--- src/rtl/mux_scan.sv ---
// mux_scan: N-channel, W-bit registered multiplexer with two modes.
//   mode = 0 : manual select, f follows the channel chosen by sel.
//   mode = 1 : scan, round-robin over all channels, DWELL enabled cycles each.
// All outputs are registered; there is no combinational input-to-output path.
module mux_scan #(
    parameter  int WIDTH    = 1,
    parameter  int CHANNELS = 4,
    parameter  int DWELL    = 4,
    localparam int SEL_W    = (CHANNELS > 2) ? $clog2(CHANNELS) : 1
) (
    input  logic                      clk,
    input  logic                      rst_n,
    input  logic [CHANNELS*WIDTH-1:0] data_in,
    input  logic                      en,
    input  logic                      mode,
    input  logic [SEL_W-1:0]          sel,
    output logic [WIDTH-1:0]          f,
    output logic [SEL_W-1:0]          f_ch,
    output logic                      f_valid,
    output logic                      wrap
);

    // Dwell counter width; a DWELL of 1 still keeps a 1-bit counter that stays at 0.
    localparam int CNT_W = (DWELL > 1) ? $clog2(DWELL) : 1;

    localparam logic [CNT_W-1:0] CNT_LAST = CNT_W'(DWELL - 1);
    localparam logic [SEL_W-1:0] CH_LAST  = SEL_W'(CHANNELS - 1);
    // Channel count one bit wider than sel so the range test never overflows.
    localparam logic [SEL_W:0]   CH_NUM   = (SEL_W + 1)'(CHANNELS);

    // Returns the slice for channel idx; an illegal idx yields zero (never used).
    function automatic logic [WIDTH-1:0] pick_channel(
        input logic [CHANNELS*WIDTH-1:0] d,
        input logic [SEL_W-1:0]          idx
    );
        logic [WIDTH-1:0] res;
        res = '0;
        for (int k = 0; k < CHANNELS; k++) begin
            if (idx == SEL_W'(k)) begin
                res = d[k*WIDTH +: WIDTH];
            end
        end
        return res;
    endfunction

    logic [SEL_W-1:0] ptr_r;
    logic [CNT_W-1:0] cnt_r;

    logic [SEL_W-1:0] ptr_s;
    logic [CNT_W-1:0] cnt_s;
    logic [WIDTH-1:0] f_s;
    logic [SEL_W-1:0] f_ch_s;
    logic             f_valid_s;
    logic             wrap_s;
    logic             sel_ok_s;

    // Manual select is legal only when it names an existing channel.
    always_comb begin
        sel_ok_s = ({1'b0, sel} < CH_NUM);
    end

    // Next-state and next-output selection for manual, scan and stalled cycles.
    always_comb begin
        ptr_s     = ptr_r;
        cnt_s     = cnt_r;
        f_s       = f;
        f_ch_s    = f_ch;
        f_valid_s = 1'b0;
        wrap_s    = 1'b0;
        if (!en) begin
            // Stall: position and sample hold, the stream is marked not fresh.
            ptr_s = ptr_r;
        end else if (!mode) begin
            // Manual: cnt is cleared so a later switch to scan gets a full dwell.
            cnt_s = '0;
            if (sel_ok_s) begin
                f_s       = pick_channel(data_in, sel);
                f_ch_s    = sel;
                ptr_s     = sel;
                f_valid_s = 1'b1;
            end else begin
                ptr_s = ptr_r;
            end
        end else begin
            f_s       = pick_channel(data_in, ptr_r);
            f_ch_s    = ptr_r;
            f_valid_s = 1'b1;
            if (cnt_r == CNT_LAST) begin
                cnt_s = '0;
                if (ptr_r == CH_LAST) begin
                    ptr_s  = '0;
                    wrap_s = 1'b1;
                end else begin
                    ptr_s  = ptr_r + SEL_W'(1);
                    wrap_s = 1'b0;
                end
            end else begin
                cnt_s = cnt_r + CNT_W'(1);
            end
        end
    end

    // State and output registers with synchronous active-low reset.
    always_ff @(posedge clk) begin
        if (!rst_n) begin
            ptr_r   <= '0;
            cnt_r   <= '0;
            f       <= '0;
            f_ch    <= '0;
            f_valid <= 1'b0;
            wrap    <= 1'b0;
        end else begin
            ptr_r   <= ptr_s;
            cnt_r   <= cnt_s;
            f       <= f_s;
            f_ch    <= f_ch_s;
            f_valid <= f_valid_s;
            wrap    <= wrap_s;
        end
    end

endmodule

--- config.mk ---
export PLATFORM = ihp-sg13g2
export DESIGN_NAME = mux_scan
export DESIGN_NICKNAME = d
export VERILOG_FILES = /design/src/rtl/mux_scan.sv
export SDC_FILE = /design/constraint.sdc
export NUM_CORES = 1
export LEC_CHECK = 0
export ABC_AREA = 1
export BUFFER_PORTS_ARGS = -buffer_cell sg13g2_buf_2
export CORE_AREA = 20 20 83 86
export DETAILED_ROUTE_END_ITERATION = 10
export DIE_AREA = 0 0 103 106
export HOLD_SLACK_MARGIN = 0.06
export PLACE_DENSITY = 0.45
export SYNTH_ARGS = -nofsm -noshare
export SYNTH_HDL_FRONTEND = slang
export SYNTH_SLANG_ARGS = --single-unit
--- constraint.sdc ---
create_clock -name clk -period 0.8 [get_ports clk]
set_input_delay 0.16 -clock clk [delete_from_list [all_inputs] [get_ports clk]]
set_output_delay 0.16 -clock clk [all_outputs]
set_load 0.02 [all_outputs]
== After elaboration in Yosys (flattened, before gate mapping) ==
Cells that the tools add are included.
Widths: inputs -> output; s select.
Storage, ports and cells
  register bits after elaboration: 9
  latch bits: 0
  RAM bits: 0
  memory bits (read-only): 0
  input bits: 10
  output and inout port bits: 5
  word-level logic and storage cells: 37
  memories kept: 0
Cells by class
  add/sub/neg operators: 2
  $mul: 0
  divide/modulo/power cells: 0
  order comparisons: 0
  equality and inequality tests: 8
  shift-type cells: 0
  multiplexer cells: 17
  bitwise logic cells: 0
  reduce and logical (&&, ||, !) cells: 4
Operators by type and width (count)
  $mux 2: 6
  $mux 1: 11
  $eq 2x2->1 const B: 5
  $add 2x1->2 const B: 2
  $eq 2x1->1 const B: 2
  $logic_not 2->1: 2
  $reduce_and 4->1: 1
  $ne 2x1->1 const B: 1
  $reduce_and 2->1: 1

== Longest topological paths before layout ==
Gate-level depths: netlist (run 1).
  depth after elaboration: 6
  depth in mapped cells: 7
  depth with buffers taken out: 7

== Worst setup path before layout (run 1) ==
No wires, ideal clock.
  kind: reg2reg
  from: register ptr_r[0]
  to: register f
  arrival time: 522 ps
  slack: 155 ps
  cell stages (with the launch flop): 7
  buffers on the path: 0
  cell sequence: dfrbpq_1 nand2_2 inv_1 a21oi_1 nand2_1 nand2_1 a21oi_1
On the way
  longest elaborated chain between the ends: 6
Ends and longest elaborated chain
  from (decl): RTL line 46  | logic [SEL_W-1:0] ptr_r;
  from (signal assigned): RTL line 113  | ptr_r <= ptr_s;
  $logic_not 2->1: RTL line 39  | if (idx == SEL_W'(k)) begin
  $mux 1 (3 in series): RTL line 39
  $mux 1 *: RTL line 39
  $mux 1 *: RTL line 73  | end else if (!mode) begin
  to (signal assigned): RTL line 115  | f <= f_s;
  to (decl): RTL line 17  | output logic [WIDTH-1:0] f,
Every way passes the cells marked *; elsewhere a longest branch is shown, timed or not.
A chain may end at the register's enable or synchronous reset.

== Final worst setup path (run 1) ==
Ends and elaborated chain as after synthesis.

==> results of run 1 <==
## cell type report
cell class / instances / area (um^2) / area share, %
Sequential cell: 9 / 445 / 38.3
Multi-Input combinational cell: 47 / 403 / 34.7
Timing Repair Buffer: 16 / 143 / 12.3
Inverter: 10 / 72.6 / 6.25
Tie cell: 9 / 65.3 / 5.62
Clock buffer: 3 / 27.2 / 2.34
Clock inverter: 1 / 5.44 / 0.469
## worst reg2reg max path, delay by kind of cell (launching register included)
kind	cells	stage delay, ps
flops	1	240
simple gates	3	190
buf+inv	1	40
compound gates	2	130
## Yosys cell counts, drive strengths merged
cell type / n / area (um^2)
a21oi: 9 / 87.1
a22oi: 1 / 10.8
dfrbpq: 9 / 441
inv: 10 / 72.6
nand2: 16 / 123
nand3: 4 / 36.3
nor2: 9 / 72.6
nor2b: 1 / 9.07
nor3: 1 / 9.07
o21ai: 6 / 54.4
tiehi: 1 / 7.26
## cell families (layout without fill, tap and decap cells)
| group | Yosys count | count (layout) |
|---|---|---|
| and+or+nand+nor | 31 | 31 |
| AOI/OAI and AO/OA | 16 | 16 |
| buffers and inverters | 10 | 30 |
| DFF | 9 | 9 |
| other | 1 | 9 |
## state kept, by name, summed over array words and instances, names as in the netlist
register / cells
cnt_r: 2
f: 1
f_ch: 2
f_valid: 1
ptr_r: 2
wrap: 1
## per-layer routing
metal   track usage, %  vias to the layer above  wire, um
Metal4               0                        0         0
Metal5               0                        -         0
Metal3            4.18                        0       800
Metal1               -                      269         -
Metal2            5.84                      177       886
## metrics by stage
| stage | utilization (%) | power (mW) | hold slack (ps) |
|---|---|---|---|
| 2_1_floorplan | - | 0.716 | 232 |
| 3_3_place_gp | 29.8 | 0.770 | 297 |
| 5_1_grt | 30.8 | 0.978 | 172 |
| 6_report | 30.8 | 0.936 | 181 |
| 4_1_cts | 30.7 | 0.944 | 179 |
| 3_5_place_dp | 29.8 | 0.769 | 298 |
## worst max-delay path by stage
stage	end	cells after the start	slack, ps
finish	f	6	90
global route	f	6	30
CTS	f	6	20
detailed placement	f	6	40
global placement	f	6	30
floorplan	f	6	160
## placed cells by master (no fill, tap or decap), drive strengths merged
cell type   n
nor2b       1
dfrbpq      9
nand3       4
a22oi       1
inv        11
tiehi       9
a21oi       9
nand2      16
buf        19
nor3        1
o21ai       6
nor2        9
## power by group through the flow
stage,registers [mW],clock network (mW),logic (mW)
6_report,0.651,0.175,0.110
5_1_grt,0.652,0.202,0.124
4_1_cts,0.649,0.184,0.111
3_5_place_dp,0.659,0,0.111
3_3_place_gp,0.659,0,0.112
2_1_floorplan,0.664,0,0.0519
## what timing repair did
item	CTS	global route
endpoints found under the hold margin	0	0
gates resized for setup	0	2
hold buffers	0	0
setup endpoints to repair	0	3
==> out/qor.yml, run 1 <==
grt:
  antenna_found_initial: 0
  overflow: 0
  grt_pass1_wl_mm: 2.82
  grt_pass1_vias: 502
  grt_max_degree: 7
  grt_use_total_pct: 2.45
worst_setup_path:
  worst_path_largest_cell_delay_ps: 240
  rrSetupSlack_ps: 90
  worst_path_max_delay_cell: "dfrbpq_2"
  start_kind: "flip-flop"
  critPathKind: "reg -> reg"
  critPathArrivalTime_ps: 750
  worst-path-max-fanout: 5
  cp_cell_sequence: "nand2_2 -> inv_1 -> a21oi_1 -> nand2_1 -> nand2_1 -> a21oi_1"
  cpLargestDelayFamily: "flip-flops"
  r2r-end: "f"
  reg2reg_depth: 6
  crit_required_ps: 840
  end_kind: "flip-flop"
  cp_num_buf_inv: 1
  crit_start: "ptr_r[0]"
  worstReg2RegStart: "ptr_r[0]"
layout:
  n_antenna_cell: 0
  instances_no_fill: 95
  post-route-cell-area_mm2: 0.00116
  nNetsFinal: 106
  syn_to_final_growth_pct: 25.7
  fillers: 270
  drive_above_1_share_pct: 30.5
place:
  io_buffers: 14
  dp.cells: 91
  place_area_mm2: 0.00112
  dp_hpwl_mm: 1.46
  post-place-ws_ps: 36.7
  routabilityCongestion: 0.477
pwr:
  p_leak_nw: 165
  power.density_mw_per_mm2: 806
  vdd_drop_max_mv: 5.27
  power.internal_uw: 760
  clockPowerShare_pct: 18.7
  seqPwrFrac_pct: 69.5
  pwr-share-comb_pct: 11.8
  swShare_pct: 18.8
  p_switching_uw: 176
synth:
  synth_warnings: 1
  avgSynthCellArea_um2: 13.8
  yosys_register_bits: 9
  syn_inst: 67
  synthXorXnorAreaFrac_pct: 0
  synth-simple-area-share_pct: 27.1
  synth-compound-area-share_pct: 16.5
  synth_comb_area_leader: "simple AND/OR/NAND/NOR gates"
  yosysUniqueCellTypes: 16
  muxShareOfSynthArea_pct: 0
  ys_seq_area_share_pct: 47.7
  mappedNetlistArea_um2: 924
timing:
  hold_viol_final: 0
  relSlewSlack_pct: 95.1
  fin_ws_ps: 89.3
  finalSetupTns_ps: 0
  period_share_pct: 88.8
  layout_min_cycle_time_ps: 711
  drv_fanout: 0
  fmax_mhz: 1410
  rsz0062_at_grt: "no"
  setup_viol: 0
  finClkSkew_ps: 2.47
  worst_pin_slew_ps: 123
  maxSlewViolCount: 0
die:
  io_pins: 15
  die_w_um: 103
  rows: 16
  dieArea_mm2: 0.0109
  fp.dieH_um: 106
  nWellTaps: 0
  core_area_mm2: 0.00377
  start_util_pct: 24.5
worst_hold_path:
  hold_end: "cnt_r[0]"
  hp-start: "en"
  min_path_type: "in -> reg"
  worstHoldPathCells: 2
cts:
  numClockSinks: 9
  htree_num_levels: 1
  path_clk_slew_ps: 50
  cts_buffers: 3
  root_buffer: "buf_2"
  clockBufferDepth: 2
  insertion_delay_ps: 160
  tritoncts: "built"
  cts_setup_buffers: 0
route:
  routed_via_density: 4.69
  antenna_left: 0
  wl_mm: 1.69
  wl_per_cell_um: 17.8
  firstDrtPassIters: 4
  via_count: 446
  drt_iter0_markers: 24
  route.detailed.drc: 0
outcome:
  status: "finished clean"
job:
  maxCapViolCount: 0
Note: power is estimated with default switching activity, not from simulation.
==> run 2, diff against run 1 <==
--- a/config.mk
+++ b/config.mk
@@ -10,8 +10,10 @@
 export CORE_AREA = 20 20 83 86
 export DETAILED_ROUTE_END_ITERATION = 10
 export DIE_AREA = 0 0 103 106
+export GPL_TIMING_DRIVEN = 0
 export HOLD_SLACK_MARGIN = 0.06
 export PLACE_DENSITY = 0.45
 export SYNTH_ARGS = -nofsm -noshare
 export SYNTH_HDL_FRONTEND = slang
 export SYNTH_SLANG_ARGS = --single-unit
+export TNS_END_PERCENT = 50
==> run 2 against run 1 <==
Clock power barely moved. Register-to-register slack about the same. Count of clock-buffer cells in the layout stayed put. Setup slack lost 9.5 ps. Utilization down 0.43 points. Flip-flop and latch count unchanged. Total power shrank 0.85%. Fmax down 1.3%. Critical path type unchanged. Largest cell class unchanged. Largest power group unchanged.
==> out/qor.yml, run 2 (same netlist as run 1, synthesis figures left out) <==
die:
  dieArea_mm2: 0.0109  # unchanged
  core_area_mm2: 0.00377  # unchanged
  io_pins: 15  # unchanged
  rows: 16  # unchanged
  nWellTaps: 0  # unchanged
  fp.dieH_um: 106  # unchanged
  start_util_pct: 24.5  # unchanged
  die_w_um: 103  # unchanged
layout:
  final_cell_mix: "17 x buf_2, 14 x nand2_1, 9 x tiehi"
  n_antenna_cell: 0  # unchanged
  final_common_cell: "buf_2"
  utilization_pct: 30.3  # -0.43 points
  syn_to_final_growth_pct: 24.0
  nNetsFinal: 104  # -1.9%
  fillers: 276  # +2.2%
  drive_above_1_share_pct: 30.1  # -0.42 points
  reg_top3: "cnt_r: 2 flops, f_ch: 2 flops, ptr_r: 2 flops"
place:
  dp_hpwl_mm: 1.41  # -2.9%
  io_buffers: 14  # unchanged
  routabilityCongestion: 0.471  # -1.2%
  post-place-ws_ps: 53.7  # +17.0 ps
worst_hold_path:
  min_path_type: "in -> reg"
  hp-start: "rst_n"
  hold_end: "f_ch[1]"
  worstHoldPathCells: 3  # +1
timing:
  hold_viol_final: 0  # unchanged
  setup_viol: 0  # unchanged
  fmax_mhz: 1390  # -1.3%
  finalSetupTns_ps: 0  # unchanged
  finClkSkew_ps: 3.36  # +0.898 ps
  relSlewSlack_pct: 95.5  # +0.44 points
  fin_ws_ps: 79.8  # -9.52 ps
  hold_slack_ps: 191  # +10.6 ps
  drv_fanout: 0  # unchanged
  maxSlewViolCount: 0  # unchanged
  period_share_pct: 90.0  # +1.2 points
  layout_min_cycle_time_ps: 720  # +9.52 ps
  rsz0062_at_grt: "no"
  worst_pin_slew_ps: 112  # -11.1 ps
route:
  route.detailed.drc: 0  # unchanged
  antenna_left: 0  # unchanged
  wl_per_cell_um: 17.4  # -2.1%
  via_count: 463  # +3.8%
  drt_iter0_markers: 10  # -58%
  routed_via_density: 4.98  # +6.0%
  firstDrtPassIters: 2  # -2
  wl_mm: 1.62  # -4.2%
pwr:
  seqPwrFrac_pct: 70.2  # +0.7 points
  swShare_pct: 18.4  # -0.43 points
  vdd_drop_max_mv: 4.00  # -24%
  totalPowerFinal_uw: 928  # -0.85%
  p_leak_nw: 163  # -0.66%
  pwr-share-comb_pct: 11.2  # -0.6 points
  power.internal_uw: 757  # -0.32%
  clockPowerShare_pct: 18.5  # -0.2 points
  p_switching_uw: 171  # -3.1%
  power.density_mw_per_mm2: 810  # +0.56%
grt:
  grt_use_total_pct: 2.33  # -0.12 points
  grt_max_degree: 9  # +2
  grt_pass1_vias: 457  # -9.0%
  overflow: 0  # unchanged
  grt_pass1_wl_mm: 2.64  # -6.4%
  antenna_found_initial: 0  # unchanged
cts:
  cts_buffers: 3  # unchanged
  numClockSinks: 9  # unchanged
  cts_hold_repair.buffers: 0  # unchanged
  path_clk_slew_ps: 60  # about the same
  root_buffer: "buf_2"
  htree_num_levels: 1  # unchanged
  clockBufferDepth: 2  # unchanged
  tritoncts: "built"
  insertion_delay_ps: 150  # about the same
worst_setup_path:
  worst_path_largest_cell_delay_ps: 240  # about the same
  worstReg2RegStart: "cnt_r[0]"
  r2r-end: "ptr_r[1]"
  critPathArrivalTime_ps: 760  # about the same
  crit_required_ps: 840  # about the same
  critPathKind: "reg -> reg"
  cp_cell_sequence: "a21oi_2 -> nor2_2 -> nand3_1 -> a21oi_1"
  crit_start: "cnt_r[0]"
  worst_path_max_delay_cell: "dfrbpq_1"
  start_kind: "flip-flop"
  reg2reg_depth: 4  # -2
  worst-path-max-fanout: 5  # unchanged
  rrSetupSlack_ps: 80  # about the same
  end_kind: "flip-flop"
outcome:
  status: "finished clean"
job:
  maxCapViolCount: 0  # unchanged
-- run 2: final cells by class --
type                       count  area (um^2)  share of cell area, %
inverter                      10         72.6                   6.34
clock buffer                   3         27.2                   2.38
timing repair buffer          14          127                   11.1
tie                            9         65.3                   5.71
multi-input combinational     47          403                   35.2
sequential                     9          445                   38.8
clock inverter                 1         5.44                  0.475
-- run 2: layer usage --
| metal | global-route usage [%] | vias up | routed length [um] |
|---|---|---|---|
| Metal3 | 4.08 | 0 | 768 |
| Metal2 | 5.43 | 199 | 847 |
| Metal1 | - | 264 | - |
| Metal5 | 0 | - | 0 |
| Metal4 | 0 | 0 | 0 |
-- run 2: critical path: cells and delay by family (launching register included) --
kind	cells	cell delay [ps]
compound gates	2	160
flops	1	240
simple gates	2	200
-- run 2: power by group through the flow --
| stage | combinational (mW) | sequential (mW) | clock, mW |
|---|---|---|---|
| 3_5_place_dp | 0.105 | 0.659 | 0 |
| 5_1_grt | 0.119 | 0.653 | 0.203 |
| 4_1_cts | 0.106 | 0.649 | 0.184 |
| 6_report | 0.104 | 0.652 | 0.172 |
| 2_1_floorplan | 0.0519 | 0.664 | 0 |
| 3_3_place_gp | 0.106 | 0.659 | 0 |
-- run 2: how the worst max path moves through the flow --
stage / end / slack, ps / depth (start not counted)
after floorplan: f / 160 / 6
after global placement: f / 50 / 7
after detailed placement: f / 50 / 7
after CTS: f / 30 / 6
after global routing: f / 20 / 6
final: ptr_r[1] / 80 / 4
-- run 2: per-stage QoR --
step | instances | area (um^2)
3_3_place_gp | 89 | 1110
5_1_grt | 93 | 1140
4_1_cts | 93 | 1140
3_5_place_dp | 89 | 1110
6_report | 93 | 1140
2_1_floorplan | 75 | 982
-- run 2: what timing repair did --
action,CTS,global route
resized for setup,0,2
setup buffers,0,0
setup endpoints to repair,0,2
endpoints found under the hold margin,0,0
==> run 3, diff against run 2 <==
--- a/config.mk
+++ b/config.mk
@@ -12,7 +12,6 @@
 export DIE_AREA = 0 0 103 106
 export GPL_TIMING_DRIVEN = 0
 export HOLD_SLACK_MARGIN = 0.06
-export PLACE_DENSITY = 0.45
 export SYNTH_ARGS = -nofsm -noshare
 export SYNTH_HDL_FRONTEND = slang
 export SYNTH_SLANG_ARGS = --single-unit
==> run 3 against run 2 <==
Clock skew is essentially flat. Sequential power is essentially flat. Die area is the same. Global-route usage is essentially flat. Count of clock-buffer cells in the layout is the same. Critical path depth grew 1. Non-clock buffer count is the same. Critical path type unchanged. Setup slack lost 5.3 ps.
==> out/qor.yml, run 3 (same netlist as run 1, synthesis figures left out) <==
pwr:
  p_switching_uw: 174  # +1.8%
  clockPowerShare_pct: 18.5  # about the same
  pwr-share-comb_pct: 11.6  # +0.4 points
  p_leak_nw: 168  # +2.5%
  swShare_pct: 18.6  # +0.24 points
  vdd_drop_max_mv: 6.01  # +50%
  power.density_mw_per_mm2: 808  # -0.34%
  power.internal_uw: 758  # +0.15%
  seqPwrFrac_pct: 69.9  # -0.3 points
place:
  routabilityCongestion: 0.502  # +6.7%
  io_buffers: 14  # unchanged
  dp_hpwl_mm: 1.37  # -3.1%
  post-place-ws_ps: 53.3  # -0.328 ps
worst_setup_path:
  rrSetupSlack_ps: 70  # about the same
  cp_common_cell: "o21ai_1"
  cp_num_buf_inv: 1  # +1
  start_kind: "flip-flop"
  worst-path-max-fanout: 5  # unchanged
  worst_path_largest_cell_delay_ps: 230  # about the same
  cp_cell_sequence: "nand2_1 -> inv_1 -> o21ai_1 -> o21ai_1 -> nor2_1"
  worst_path_max_delay_cell: "dfrbpq_2"
  crit_required_ps: 830  # about the same
  critPathArrivalTime_ps: 760  # about the same
  reg2reg_depth: 5  # +1
  worstReg2RegStart: "ptr_r[0]"
  critPathKind: "reg -> reg"
  end_kind: "flip-flop"
  cpLargestDelayFamily: "flip-flops"
  r2r-end: "ptr_r[0]"
timing:
  layout_min_cycle_time_ps: 725  # +5.28 ps
  period_share_pct: 90.7  # +0.66 points
  fin_ws_ps: 74.5  # -5.28 ps
  setup_viol: 0  # unchanged
  finalSetupTns_ps: 0  # unchanged
  worst_pin_slew_ps: 124  # +12.3 ps
  rsz0062_at_grt: "no"
  drv_fanout: 0  # unchanged
  hold_viol_final: 0  # unchanged
  relSlewSlack_pct: 95.1  # -0.49 points
  fmax_mhz: 1380  # -0.73%
  finClkSkew_ps: 3.71  # +0.343 ps
  maxSlewViolCount: 0  # unchanged
die:
  dieArea_mm2: 0.0109  # unchanged
  start_util_pct: 24.5  # unchanged
  die_w_um: 103  # unchanged
  io_pins: 15  # unchanged
  nWellTaps: 0  # unchanged
  rows: 16  # unchanged
  fp.dieH_um: 106  # unchanged
  core_area_mm2: 0.00377  # unchanged
layout:
  syn_to_final_growth_pct: 25.0
  n_antenna_cell: 0  # unchanged
  final_common_cell: "buf_2"
  drive_above_1_share_pct: 32.3  # +2.2 points
  nNetsFinal: 104  # unchanged
  final_cell_mix: "17 x buf_2, 13 x nand2_1, 9 x tiehi"
  reg_top3: "cnt_r: 2 flops, f_ch: 2 flops, ptr_r: 2 flops"
cts:
  numClockSinks: 9  # unchanged
  clockBufferDepth: 2  # unchanged
  path_clk_slew_ps: 50  # about the same
  insertion_delay_ps: 160  # about the same
  cts_resized: 0  # unchanged
  cts_setup_buffers: 0  # unchanged
  cts_hold_repair.buffers: 0  # unchanged
  htree_num_levels: 1  # unchanged
  cts_buffers: 3  # unchanged
  root_buffer: "buf_2"
  tritoncts: "built"
grt:
  metal3_usage_pct: 3.62  # -0.46 points
  grt_busiest_layer: "Metal2"
  use_metal2_pct: 6.02  # +0.60 points
  grt_use_total_pct: 2.32  # -0.0096 points
  metal4_usage_pct: 0  # unchanged
  grt_max_degree: 9  # unchanged
  grt_pass1_wl_mm: 2.70  # +2.2%
  overflow: 0  # unchanged
  grt_pass1_vias: 481  # +5.3%
  antenna_found_initial: 0  # unchanged
route:
  wl_mm: 1.63  # +0.68%
  routed_via_density: 4.84  # -2.8%
  antenna_left: 0  # unchanged
  drt_iter0_markers: 66  # +56
  route.detailed.drc: 0  # unchanged
  firstDrtPassIters: 3  # +1
  via_count: 450  # -2.8%
  wl_per_cell_um: 17.5  # +0.68%
worst_hold_path:
  min_path_type: "in -> reg"
  hold_end: "f_ch[1]"
  hp-start: "rst_n"
  worstHoldPathCells: 3  # unchanged
outcome:
  status: "finished clean"
job:
  maxCapViolCount: 0  # unchanged
[run 3: cell types whose count changed in the layout (fill, tap and decap cells not counted)]
cell	delta
a21oi_1	-1
a21oi_2	+1
nand2_1	-1
nand2_2	+1
[run 3: power groups by stage]
stage / logic (mW) / registers, mW / clock network [mW]
final: 0.108 / 0.651 / 0.173
after global routing: 0.123 / 0.652 / 0.208
after CTS: 0.105 / 0.649 / 0.186
after detailed placement: 0.105 / 0.659 / 0
after global placement: 0.104 / 0.659 / 0
after floorplan: 0.0519 / 0.664 / 0
[run 3: worst max-delay path by stage]
stage	from	end	slack, ps	cells past startpoint
after global routing	ptr_r[0]	f	10	7
after global placement	mode	f	50	7
final	ptr_r[0]	ptr_r[0]	70	5
after CTS	ptr_r[0]	f	40	6
after detailed placement	mode	f	50	7
after floorplan	ptr_r[0]	f	160	6
[run 3: stage by stage]
stage | hold slack, ps | util, % | area, um^2 | std cells | power [mW]
after floorplan | 232 | - | 982 | 75 | 0.716
after global placement | 294 | 29.4 | 1110 | 89 | 0.762
after detailed placement | 303 | 29.4 | 1110 | 89 | 0.764
after CTS | 187 | 30.2 | 1140 | 93 | 0.940
after global routing | 184 | 30.6 | 1150 | 93 | 0.983
final | 190 | 30.6 | 1150 | 93 | 0.932
[run 3: worst reg2reg max path: cells and delay by family (launching register included)]
| family | cells | stage delay (ps) |
|---|---|---|
| buffers and inverters | 1 | 60 |
| flip-flops | 1 | 230 |
| AO/OA/AOI/OAI | 2 | 180 |
| AND/OR/NAND/NOR | 2 | 130 |
[run 3: metal layers]
metal   wire length [um]  share of wire (%)
Metal2               864                 53
Metal3               745                 46
Metal4                17                1.0
Metal5                 0                  0
[run 3: cell type report]
| type | count | area (um^2) |
|---|---|---|
| inverters | 10 | 72.6 |
| multi-input cells | 47 | 412 |
| tie cells | 9 | 65.3 |
| fillers | 259 | 2620 |
| clock inverters | 1 | 5.44 |
| flip-flops and latches | 9 | 445 |
| clock buffers | 3 | 27.2 |
| repair buffers | 14 | 127 |
